File: config.mk
export PLATFORM = ihp-sg13g2
export DESIGN_NAME = lu_selftest_seq
export DESIGN_NICKNAME = d
export VERILOG_FILES = /design/src/rtl/lu_selftest_seq.sv
export SDC_FILE = /design/constraint.sdc
export NUM_CORES = 1
export LEC_CHECK = 0
export ABC_AREA = 1
export BUFFER_PORTS_ARGS = -buffer_cell sg13g2_buf_2
export CELL_PAD_IN_SITES_DETAIL_PLACEMENT = 0
export CELL_PAD_IN_SITES_GLOBAL_PLACEMENT = 1
export CORE_AREA = 22 22 91 94
export CTS_CLUSTER_SIZE = 7
export DETAILED_ROUTE_END_ITERATION = 8
export DIE_AREA = 0 0 113 116
export GPL_ROUTABILITY_DRIVEN = 0
export PLACE_DENSITY_LB_ADDON = 0.1
export SETUP_SLACK_MARGIN = 0.02
export SLEW_MARGIN = 20
export SYNTH_ARGS = -nofsm -noshare
export SYNTH_HDL_FRONTEND = slang
export SYNTH_SLANG_ARGS = --single-unit
export TNS_END_PERCENT = 50
File: constraint.sdc
create_clock -name clk -period 1.5 [get_ports clk]
set_input_delay 0.225 -clock clk [delete_from_list [all_inputs] [get_ports clk]]
set_output_delay 0.225 -clock clk [all_outputs]
set_load 0.01 [all_outputs]
File: src/rtl/lu_selftest_seq.sv
// lu_selftest_seq: self-test sequencer for a 2-input logic unit
// (sel 00 NOR, 01 OR, 10 XOR, 11 XNOR). On start it drives all 16 {sel,a,b}
// vectors in order, samples y_i, and compares it against an internal golden
// model. It reports done/pass, a saturating error count and the index of the
// first failing vector.
// Ports:
//   clk, reset            clock, synchronous active-high reset
//   start                 run request, honoured only in IDLE or DONE
//   y_i                   result from the logic unit under test
//   a_o, b_o, sel_o       stimulus to the logic unit (registered decode of idx)
//   busy, done, pass      run status (registered)
//   err_count             saturating mismatch count
//   fail_valid, fail_idx  first-mismatch flag and its {sel,a,b} index
module lu_selftest_seq #(
  parameter int unsigned SETTLE = 1,
  parameter int unsigned ERR_W  = 5
) (
  input  logic             clk,
  input  logic             reset,
  input  logic             start,
  input  logic             y_i,
  output logic             a_o,
  output logic             b_o,
  output logic [1:0]       sel_o,
  output logic             busy,
  output logic             done,
  output logic             pass,
  output logic [ERR_W-1:0] err_count,
  output logic             fail_valid,
  output logic [3:0]       fail_idx
);

  localparam int unsigned      CNT_W      = (SETTLE > 1) ? $clog2(SETTLE) : 1;
  localparam logic [CNT_W-1:0] CNT_RELOAD = CNT_W'(SETTLE - 1);
  localparam logic [ERR_W-1:0] ERR_MAX    = '1;

  typedef enum logic [1:0] {
    S_IDLE,
    S_SETTLE,
    S_CHECK,
    S_DONE
  } state_e;

  state_e           state_q;
  logic [3:0]       idx_q;
  logic [CNT_W-1:0] cnt_q;
  logic [3:0]       vec_q;
  logic             busy_q;
  logic             done_q;
  logic             pass_q;
  logic [ERR_W-1:0] err_q;
  logic             fail_valid_q;
  logic [3:0]       fail_idx_q;

  logic             exp_c;
  logic             start_ok_c;

  // Golden model of the logic unit for the current vector
  always_comb begin
    exp_c = 1'b0;
    case (idx_q[3:2])
      2'b00:   exp_c = ~(idx_q[1] | idx_q[0]);
      2'b01:   exp_c = idx_q[1] | idx_q[0];
      2'b10:   exp_c = idx_q[1] ^ idx_q[0];
      default: exp_c = ~(idx_q[1] ^ idx_q[0]);
    endcase
  end

  assign start_ok_c = start && ((state_q == S_IDLE) || (state_q == S_DONE));

  // Sequencer FSM; status and vector outputs are a registered decode of the
  // state/index, so they trail the state register by one cycle.
  always_ff @(posedge clk) begin
    if (reset) begin
      state_q      <= S_IDLE;
      idx_q        <= 4'd0;
      cnt_q        <= '0;
      vec_q        <= 4'd0;
      busy_q       <= 1'b0;
      done_q       <= 1'b0;
      pass_q       <= 1'b0;
      err_q        <= '0;
      fail_valid_q <= 1'b0;
      fail_idx_q   <= 4'd0;
    end else begin
      vec_q  <= idx_q;
      busy_q <= (state_q == S_SETTLE) || (state_q == S_CHECK);
      // A start accepted in DONE drops done/pass on the same edge
      done_q <= (state_q == S_DONE) && !start;
      pass_q <= (state_q == S_DONE) && !start && (err_q == '0);

      case (state_q)
        S_IDLE, S_DONE: begin
          if (start_ok_c) begin
            idx_q        <= 4'd0;
            cnt_q        <= CNT_RELOAD;
            err_q        <= '0;
            fail_valid_q <= 1'b0;
            fail_idx_q   <= 4'd0;
            state_q      <= S_SETTLE;
          end
        end
        S_SETTLE: begin
          if (cnt_q == '0) begin
            state_q <= S_CHECK;
          end else begin
            cnt_q <= cnt_q - CNT_W'(1);
          end
        end
        S_CHECK: begin
          if (y_i != exp_c) begin
            if (err_q != ERR_MAX) begin
              err_q <= err_q + ERR_W'(1);
            end
            if (!fail_valid_q) begin
              fail_valid_q <= 1'b1;
              fail_idx_q   <= idx_q;
            end
          end
          if (idx_q == 4'hF) begin
            state_q <= S_DONE;
          end else begin
            idx_q   <= idx_q + 4'd1;
            cnt_q   <= CNT_RELOAD;
            state_q <= S_SETTLE;
          end
        end
        default: state_q <= S_IDLE;
      endcase
    end
  end

  assign {sel_o, a_o, b_o} = vec_q;
  assign busy              = busy_q;
  assign done              = done_q;
  assign pass              = pass_q;
  assign err_count         = err_q;
  assign fail_valid        = fail_valid_q;
  assign fail_idx          = fail_idx_q;

endmodule

==> reports/summary.md, run 1 <==
* **maximum fanout count along the critical path** 6
* **Initial DRT Pass Iterations** 4
* **number of global-route vias before repair** 1000
* **cell with the biggest individual delay on the critical path** sg13g2_dfrbpq_1
* **Critical Path RT** 1.58 ns
* **headroom to the max-slew limit** 89.9%
* **deepest level of the CTS H-tree** 2
* **max-fanout violation count** 0
* **GRT overflow** 0
* **signed area change from the synthesized netlist to the final layout** 18.5%
* **clock root buffer master** sg13g2_buf_2
* **FF/Latch Area** 1130 µm²
* **Total Die Area** 13100 µm²
* **well tap count** 0
* **Cell Chain, Critical Path** nand2_2, nand2_1, nand2_2, nand3_1, nand3_1, buf_1, nand4_1, nand2_1, nor2_1
* **Starting Density** 44.9%
* **max-cap viol count** 0
* **cell type with the largest total area after synthesis** sg13g2_dfrbpq_1
* **core region area** 4670 µm²
* **run status** complete, no violations
* **largest net degree at the start of global routing** 9
* **slew of the pin with the lowest slew margin** 0.253 ns
* **Die Y** 116 µm
* **average routed wire per standard cell** 18.6 µm
* **flops & latches, synth** 23
* **total wire length after detailed routing** 3540 µm
* **count of pins over their slew limit** 0
* **Remaining DRCs** 0
* **area share of the leading cell type in the synthesized netlist** 53.7%
* **per-cell via count in the routed design** 5.29
* **share of cells above drive strength 1** 17.9%
* **cell area after synthesis** 2100 µm²
* **number of placed I/O pins** 21
* **kind of critical path** reg -> reg
* **TritonCTS clock tree** done
* **area occupied by multi-input gates** 807 µm²
* **post-cts hold buffer count** 0
* **buffers from clock root to sink, at most** 2
* **Post-CTS Setup Repair Bufs** 0
* **critical path launch point type** flop
* **clock network latency to the later pin of the worst-skew pair** 0.20 ns
* **power per cell area** 471 nW/µm²
* **antenna violations before repair** 0
* **post-cts sizing count** 0
* **number of setup violations in the final report** 0
* **instance count of the mapped netlist** 141
* **worst vdd rail ir drop** 4040 µV
* **layout net count** 195
* **Setup crit end kind** flop
* **upper clock frequency limit** 816 MHz
* **via count of the routed design** 1005
* **Yosys warning count** 1
* **Hold/Removal Path Class** in -> reg
* **Cell variety after synth** 24
* **LEAKAGE** 140 nW
* **final worst-path cycle share** 81.7%
* **number of buffers added on ports** 20
* **GRT Util Overall** 4.11%
* **die span in x** 113 µm
* **register area share after synthesis** 53.7%
* **antenna cells** 0
* **worst-case clock skew** 0.00815 ns
* **RSZ-0062 raised after global routing** no
* **Top FF cell, synth** sg13g2_dfrbpq_1
* **layout filler cell count** 298
* **Placement Rows** 18
* **setup TNS** 0 ns
* **Avg Cell Area, Syn** 14.9 µm²
* **TritonCTS Buffers** 5
* **count leader, synth** sg13g2_nor2_1
* **ranking of synthesized cells by instance count** 24 x sg13g2_nor2_1, 23 x sg13g2_dfrbpq_1, 23 x sg13g2_nand2_1
* **Synth area leaders** sg13g2_dfrbpq_1 54%, sg13g2_nor2_1 8.3%, sg13g2_nand2_1 8.0%
* **overall power** 1.17 mW
* **global-route wire length before repair** 5880 µm
* **TritonCTS Sinks** 23
* **arrival time of the worst setup path** 1.31 ns
* **shortest clock period the worst path allows after layout** 1.23 ns
* **Hold Violations, Final** 0
* **number of DRC markers in iteration 0** 63
* **DP HPWL** 2880 µm
* **worst stage delay on the critical path** 0.25 ns
* **CTS clock-pin slew for the worst setup and hold paths** 0.07 ns
* **final antenna-violating net count** 0
-- cell families after synthesis --
logic type | after synthesis | share of synthesized area (%)
AND/OR/NAND/NOR | 75 | 30.1
buffers and inverters | 24 | 7.44
flip-flops | 23 | 53.7
AO/OA/AOI/OAI | 17 | 7.70
XOR/XNOR | 1 | 0.692
other | 1 | 0.346
-- power breakdown --
group          internal, mW  switching (mW)
registers             0.856          0.0118
logic                0.0422          0.0702
clock network        0.0687           0.122
total                 0.967           0.204
-- layer usage --
layer	routed length [µm]	GRT usage (%)	share of wire, %	vias up
Metal5	2	0	0.056	-
Metal4	48	0	1.4	2
Metal3	1570	6.71	44	18
Metal2	1920	10.1	54	442
Metal1	-	-	-	543
-- metrics by stage --
stage                     hold slack, ns  instances  area (µm²)  utilization (%)  setup WS (ns)
after global placement             0.279        184        2430             52.1          0.334
after global routing               0.165        190        2490             53.2          0.141
final                              0.182        190        2490             53.2          0.275
after CTS                          0.173        190        2490             53.2          0.269
after detailed placement           0.286        184        2430             52.1          0.316
after floorplan                    0.284        163        2260                -          0.525
-- final timing paths --
path	from	to	slack [ns]	cells after the start
setup / recovery	idx_q[0]$_SDFFE_PP0P_	err_count[3]$_SDFFE_PP0P_	0.27	9
hold / removal	reset	state_q[1]$_SDFFE_PP0P_	0.18	2
setup reg to reg	idx_q[0]$_SDFFE_PP0P_	err_count[3]$_SDFFE_PP0P_	0.27	9
hold reg to reg	fail_idx[2]$_SDFFE_PP0P_	fail_idx[2]$_SDFFE_PP0P_	0.30	2
-- registers in the layout, indices dropped and copies added, names as in the netlist --
register and cells:
idx_q 4, err_count 5, vec_q 4, fail_valid 1, pass 1, done 1
fail_idx 4, busy 1, state_q 2
-- cell usage in the layout, fill, tap and decap left out --
cell type,netlist,final
sg13g2_a21oi_1,14,14
sg13g2_a21oi_2,1,1
sg13g2_a22oi_1,1,1
sg13g2_buf_1,1,5
sg13g2_buf_2,2,25
sg13g2_dfrbpq_1,23,23
sg13g2_inv_1,18,19
sg13g2_inv_2,1,1
sg13g2_inv_4,1,1
sg13g2_nand2_1,23,23
sg13g2_nand2_2,3,3
sg13g2_nand2b_1,1,1
sg13g2_nand3_1,5,5
sg13g2_nand3b_1,2,2
sg13g2_nand4_1,9,9
sg13g2_nor2_1,24,24
sg13g2_nor2_2,2,2
sg13g2_nor2b_1,2,2
sg13g2_nor2b_2,1,1
sg13g2_nor3_1,3,3
sg13g2_o21ai_1,1,1
sg13g2_tiehi,1,23
sg13g2_xnor2_1,1,1
-- cell type report --
cell class,instances,area share (%)
Clock inverter,1,0.219
Inverter,20,4.67
Sequential cell,23,45.3
Timing Repair Buffer,25,8.76
Clock buffer,5,1.82
Multi-Input combinational cell,93,32.5
Tie cell,23,6.72
-- critical path, delay by kind of cell (launching register included) --
kind | cells | cell delay (ns)
buf+inv | 1 | 0.16
simple gates | 8 | 0.69
flops | 1 | 0.25
No activity file was read; power rests on OpenSTA's default activity.
==> run 2, diff against run 1 <==
- CORE_AREA: 22 22 91 94 -> 22 22 93 96
- DIE_AREA: 0 0 113 116 -> 0 0 115 118
- clock period: 1.5 -> 1.2 ns (I/O delays scaled with it)
==> run 2 against run 1 <==
  * Worst hold slack lost 0.026 ns
  * Sequential power up 26%
  * Non-clock buffer count rose by 4
  * Clock skew up 0.0026 ns
==> reports/summary.md, run 2 (synthesis gave the netlist of run 1 again) <==
* **kind of critical path** reg -> reg
* **Setup crit end kind** flop
* **clock root buffer master** sg13g2_buf_4
* **layout net count** 199
* **Starting Density** 41.4%
* **run status** complete, no violations
* **via count of the routed design** 990
* **switching power** 0.273 mW
* **max-cap viol count** 0
* **GRT Util Overall** 4.04%
* **part of the power in combinational logic** 9.1%
* **Cell Chain, Critical Path** inv_1, nor2_2, inv_1, a21oi_2, nand2_2, nor2b_2, nor2_1, nor2_1
* **Metal2 layer wirelength in the final routing** 1990 µm
* **Metal3 Routed Length** 1560 µm
* **CTS clock-pin slew for the worst setup and hold paths** 0.04 ns
* **number of flip-flops in the largest register** 5
* **Int Power** 1.29 mW
* **Total Die Area** 13600 µm²
* **critical path launch point type** flop
* **per-cell via count in the routed design** 5.10
* **post-cts hold buffer count** 0
* **clock share of power** 20.9%
* **Die Y** 118 µm
* **max-fanout violation count** 0
* **antenna violations before repair** 0
* **slew of the pin with the lowest slew margin** 0.205 ns
* **buffers from clock root to sink, at most** 2
* **count of pins over their slew limit** 0
* **GRT overflow** 0
* **well tap count** 0
* **total placed cells including tap cells** 187
* **FF/Latch Area** 1130 µm²
* **share of cells above drive strength 1** 19.1%
* **Hold Violations, Final** 0
* **commonest non-fill, non-tap cell in the layout** sg13g2_nor2_1
* **sw frac** 17.5%
* **core region area** 5070 µm²
* **setup TNS** 0 ns
* **RSZ-0062 raised after global routing** yes
* **area occupied by multi-input gates** 807 µm²
* **DP HPWL** 2930 µm
* **die span in x** 115 µm
* **number of placed I/O pins** 21
* **Remaining DRCs** 0
* **number of setup violations in the final report** 0
* **TritonCTS Sinks** 23
* **shortest clock period the worst path allows after layout** 1.06 ns
* **Initial DRT Pass Iterations** 5
* **deepest level of the CTS H-tree** 2
* **worst stage delay on the critical path** 0.19 ns
* **cell with the biggest individual delay on the critical path** sg13g2_dfrbpq_1
* **maximum fanout count along the critical path** 8
* **overall power** 1.56 mW
* **headroom to the max-slew limit** 91.8%
* **final antenna-violating net count** 0
* **Placement Rows** 19
* **LEAKAGE** 165 nW
* **largest net degree at the start of global routing** 9
* **Critical Path RT** 1.27 ns
* **global-route wire length before repair** 5800 µm
* **number of global-route vias before repair** 993
* **TritonCTS Buffers** 5
* **total wire length after detailed routing** 3580 µm
* **layout filler cell count** 308
* **signed area change from the synthesized netlist to the final layout** 21.5%
* **Hold Path Stages** 2
* **final std cells w/o fill** 194
* **FF-to-FF path depth** 8
* **routed length on Metal4** 30 µm
* **power share of the sequential group** 70.0%
* **upper clock frequency limit** 946 MHz
* **clock network latency to the later pin of the worst-skew pair** 0.20 ns
* **Hold/Removal Path Class** in -> reg
* **post-placement cell area** 2460 µm²
* **antenna cells** 0
* **leading cell types in the layout, fill and taps excluded** 24 x sg13g2_nor2_1, 23 x sg13g2_nand2_1, 23 x sg13g2_tiehi
* **TritonCTS clock tree** done
* **average routed wire per standard cell** 18.5 µm
* **number of DRC markers in iteration 0** 56
* **final worst-path cycle share** 88.1%
* **power per cell area** 613 nW/µm²
* **number of buffers added on ports** 20
* **worst vdd rail ir drop** 10400 µV
* **arrival time of the worst setup path** 1.13 ns
* **final design area excluding fillers** 2550 µm²
* **final standard cell utilization of the core** 50.3%
* **worst-case clock skew** 0.0108 ns
-- run 2: changes by cell type in the layout (fill, tap and decap cells not counted), sizes merged --
cell  before  now
buf       30   34
-- run 2: power groups by stage --
stage | sequential [mW] | clock, mW | combinational [mW]
final | 1.09 | 0.326 | 0.143
after floorplan | 1.11 | 0 | 0.0899
after detailed placement | 1.11 | 0 | 0.144
after global routing | 1.09 | 0.366 | 0.165
after CTS | 1.09 | 0.338 | 0.145
after global placement | 1.10 | 0 | 0.144
-- run 2: final cells by class --
class | count | area share [%]
sequential | 23 | 44.4
multi-input combinational | 93 | 31.7
timing repair buffer | 29 | 9.76
tie | 23 | 6.55
inverter | 20 | 4.56
clock buffer | 5 | 2.85
clock inverter | 1 | 0.214
-- run 2: critical path, delay by kind of cell, from the launching register on --
family	cells	cell delay (ns)
AO/OA/AOI/OAI	1	0.17
AND/OR/NAND/NOR	5	0.46
flip-flops	1	0.19
buffers and inverters	2	0.12
-- run 2: final timing paths --
check,start,endpoint,slack [ns]
worst max-delay path,state_q[1]$_SDFFE_PP0P_,err_count[1]$_SDFFE_PP0P_,0.14
worst min-delay path,reset,vec_q[0]$_SDFF_PP0_,0.16
worst max register to register,state_q[1]$_SDFFE_PP0P_,err_count[1]$_SDFFE_PP0P_,0.14
worst min register to register,fail_idx[0]$_SDFFE_PP0P_,fail_idx[0]$_SDFFE_PP0P_,0.29
-- run 2: stage by stage --
stage	worst slack (ns)	hold slack, ns
after floorplan	0.225	0.239
after global placement	0.0833	0.278
after detailed placement	0.0513	0.283
after CTS	0.0257	0.154
after global routing	0.0135	0.155
final	0.143	0.156
-- run 2: what timing repair did --
| action | in CTS | in global routing |
|---|---|---|
| setup endpoints to repair | 0 | 10 |
| setup buffers | 0 | 1 |
| gates resized for setup | 0 | 2 |
-- run 2: per-layer routing --
layer	up-vias	part of all wire, %	GRT usage (%)
Metal1	555	-	-
Metal2	427	56	10.1
Metal3	8	44	6.42
Metal4	0	0.84	0
Metal5	-	0	0
==> run 3, diff against run 2 <==
- CORE_AREA: 22 22 93 96 -> 20 20 94 97
- DIE_AREA: 0 0 115 118 -> 0 0 114 117
==> run 3 against run 2 <==
  * Global-route usage hardly changed
  * Total power shrank 0.34%
  * Critical path depth up 1
  * Clock power down 2%
  * Maximum frequency fell by 0.41%
  * First-iteration DRC count increased by 20%
  * Register-to-register slack about the same
  * Worst hold slack lost 0.024 ns
  * Setup slack lost 0.0044 ns
  * Non-clock buffer count grew 1
  * Critical path type unchanged
==> reports/summary.md, run 3 (synthesis gave the netlist of run 1 again) <==
* **run status** complete, no violations
* **final design area excluding fillers** 2560 µm²
* **number of DRC markers in iteration 0** 67
* **number of placed I/O pins** 21
* **DP HPWL** 3000 µm
* **largest net degree at the start of global routing** 9
* **Critical Path RT** 1.26 ns
* **number of buffers added on ports** 20
* **worst vdd rail ir drop** 5080 µV
* **layout filler cell count** 342
* **antenna violations before repair** 0
* **shortest clock period the worst path allows after layout** 1.06 ns
* **Hold/Removal Path Class** in -> reg
* **Initial DRT Pass Iterations** 4
* **number of flip-flops in the largest register** 5
* **commonest non-fill, non-tap cell in the layout** sg13g2_nor2_1
* **per-cell via count in the routed design** 5.05
* **power per cell area** 608 nW/µm²
* **worst-case clock skew** 0.00511 ns
* **Die Y** 117 µm
* **routed length on Metal4** 65 µm
* **upper clock frequency limit** 942 MHz
* **Cell Chain, Critical Path** nand2_2, nand3_1, nand2_1, nand2_1, nand3_1, buf_2, nand4_1, nand2_1, nor2_1
* **Remaining DRCs** 0
* **clock network latency to the later pin of the worst-skew pair** 0.19 ns
* **CTS clock-pin slew for the worst setup and hold paths** 0.04 ns
* **signed area change from the synthesized netlist to the final layout** 22.0%
* **startpoint of the most critical register-to-register path** idx_q[0]$_SDFFE_PP0P_
* **Metal3 Routed Length** 1580 µm
* **worst stage delay on the critical path** 0.25 ns
* **Metal2 layer wirelength in the final routing** 1990 µm
* **Starting Density** 39.8%
* **highest metal layer used by the detailed router** Metal4
* **final standard cell utilization of the core** 48.5%
* **Critical path buffers and inverters** 1
* **headroom to the max-slew limit** 92.7%
* **origin of the worst setup path** idx_q[0]$_SDFFE_PP0P_
* **post-placement cell area** 2470 µm²
* **number of global-route vias before repair** 1004
* **antenna cells** 0
* **average routed wire per standard cell** 18.6 µm
* **final antenna-violating net count** 0
* **deepest level of the CTS H-tree** 2
* **overall power** 1.56 mW
* **GRT overflow** 0
* **Hold Violations, Final** 0
* **number of setup violations in the final report** 0
* **clock root buffer master** sg13g2_buf_4
* **total placed cells including tap cells** 189
* **critical path launch point type** flop
* **final worst-path cycle share** 88.4%
* **Setup crit end kind** flop
* **max-cap viol count** 0
* **max-fanout violation count** 0
* **count of pins over their slew limit** 0
* **kind of cell adding the most delay to the critical path** simple AND/OR/NAND/NOR gates
* **maximum fanout count along the critical path** 8
* **share of cells above drive strength 1** 19.5%
* **leading cell types in the layout, fill and taps excluded** 24 x sg13g2_nor2_1, 23 x sg13g2_dfrbpq_1, 23 x sg13g2_tiehi, 23 x sg13g2_buf_2, 22 x sg13g2_nand2_1
* **cell with the biggest individual delay on the critical path** sg13g2_dfrbpq_1
* **via count of the routed design** 984
* **core region area** 5270 µm²
* **kind of critical path** reg -> reg
* **TritonCTS Sinks** 23
* **layout net count** 200
* **global-route wire length before repair** 5950 µm
* **RSZ-0062 raised after global routing** no
* **LEAKAGE** 172 nW
* **Total Die Area** 13300 µm²
* **GRT Util Overall** 4.04%
* **Hold Startpoint** reset
* **dominant cell type by count on the critical path** sg13g2_nand2_1
* **TritonCTS Buffers** 5
* **arrival time of the worst setup path** 1.13 ns
* **final std cells w/o fill** 195
* **slew of the pin with the lowest slew margin** 0.182 ns
* **setup TNS** 0 ns
* **total wire length after detailed routing** 3630 µm
* **buffers from clock root to sink, at most** 2
* **Placement Rows** 19
* **die span in x** 114 µm
* **well tap count** 0
* **TritonCTS clock tree** done
run 3: changes by cell type in the layout (fill, tap and decap cells not counted), sizes merged:
cell	before	now
buf	34	35
run 3: area by class of cell:
class,instances,area (µm²),share of cell area [%]
flip-flops and latches,23,1130,44.0
multi-input cells,93,811,31.7
repair buffers,30,259,10.1
tie cells,23,167,6.52
inverters,20,116,4.54
clock buffers,5,72.6,2.84
clock inverters,1,5.44,0.213
run 3: power breakdown:
group / switching [mW] / internal (mW)
combinational: 0.0886 / 0.0557
sequential: 0.0152 / 1.08
clock: 0.163 / 0.156
total: 0.267 / 1.29
run 3: final timing paths:
kind | to | slack, ns | cells past startpoint
min reg2reg | fail_idx[1]$_SDFFE_PP0P_ | 0.29 | 2
max | err_count[0]$_SDFFE_PP0P_ | 0.14 | 9
min | pass$_SDFF_PP0_ | 0.13 | 2
max reg2reg | err_count[0]$_SDFFE_PP0P_ | 0.14 | 9
run 3: metrics by stage:
step | worst slack (ns) | hold slack (ns)
CTS | 0.0558 | 0.128
global placement | 0.0897 | 0.279
detailed placement | 0.0767 | 0.285
global route | 0.0362 | 0.125
finish | 0.139 | 0.132
floorplan | 0.225 | 0.239
run 3: layer usage:
metal / track usage (%) / up-vias
Metal5: 0 / -
Metal2: 10.2 / 418
Metal1: - / 552
Metal4: 0 / 0
Metal3: 6.38 / 14
run 3: repair_timing:
item / CTS / global route
setup endpoints to repair: 0 / 8
setup buffers: 0 / 0
endpoints found under the hold margin: 0 / 0
hold buffers: 0 / 0
resized for setup: 0 / 4
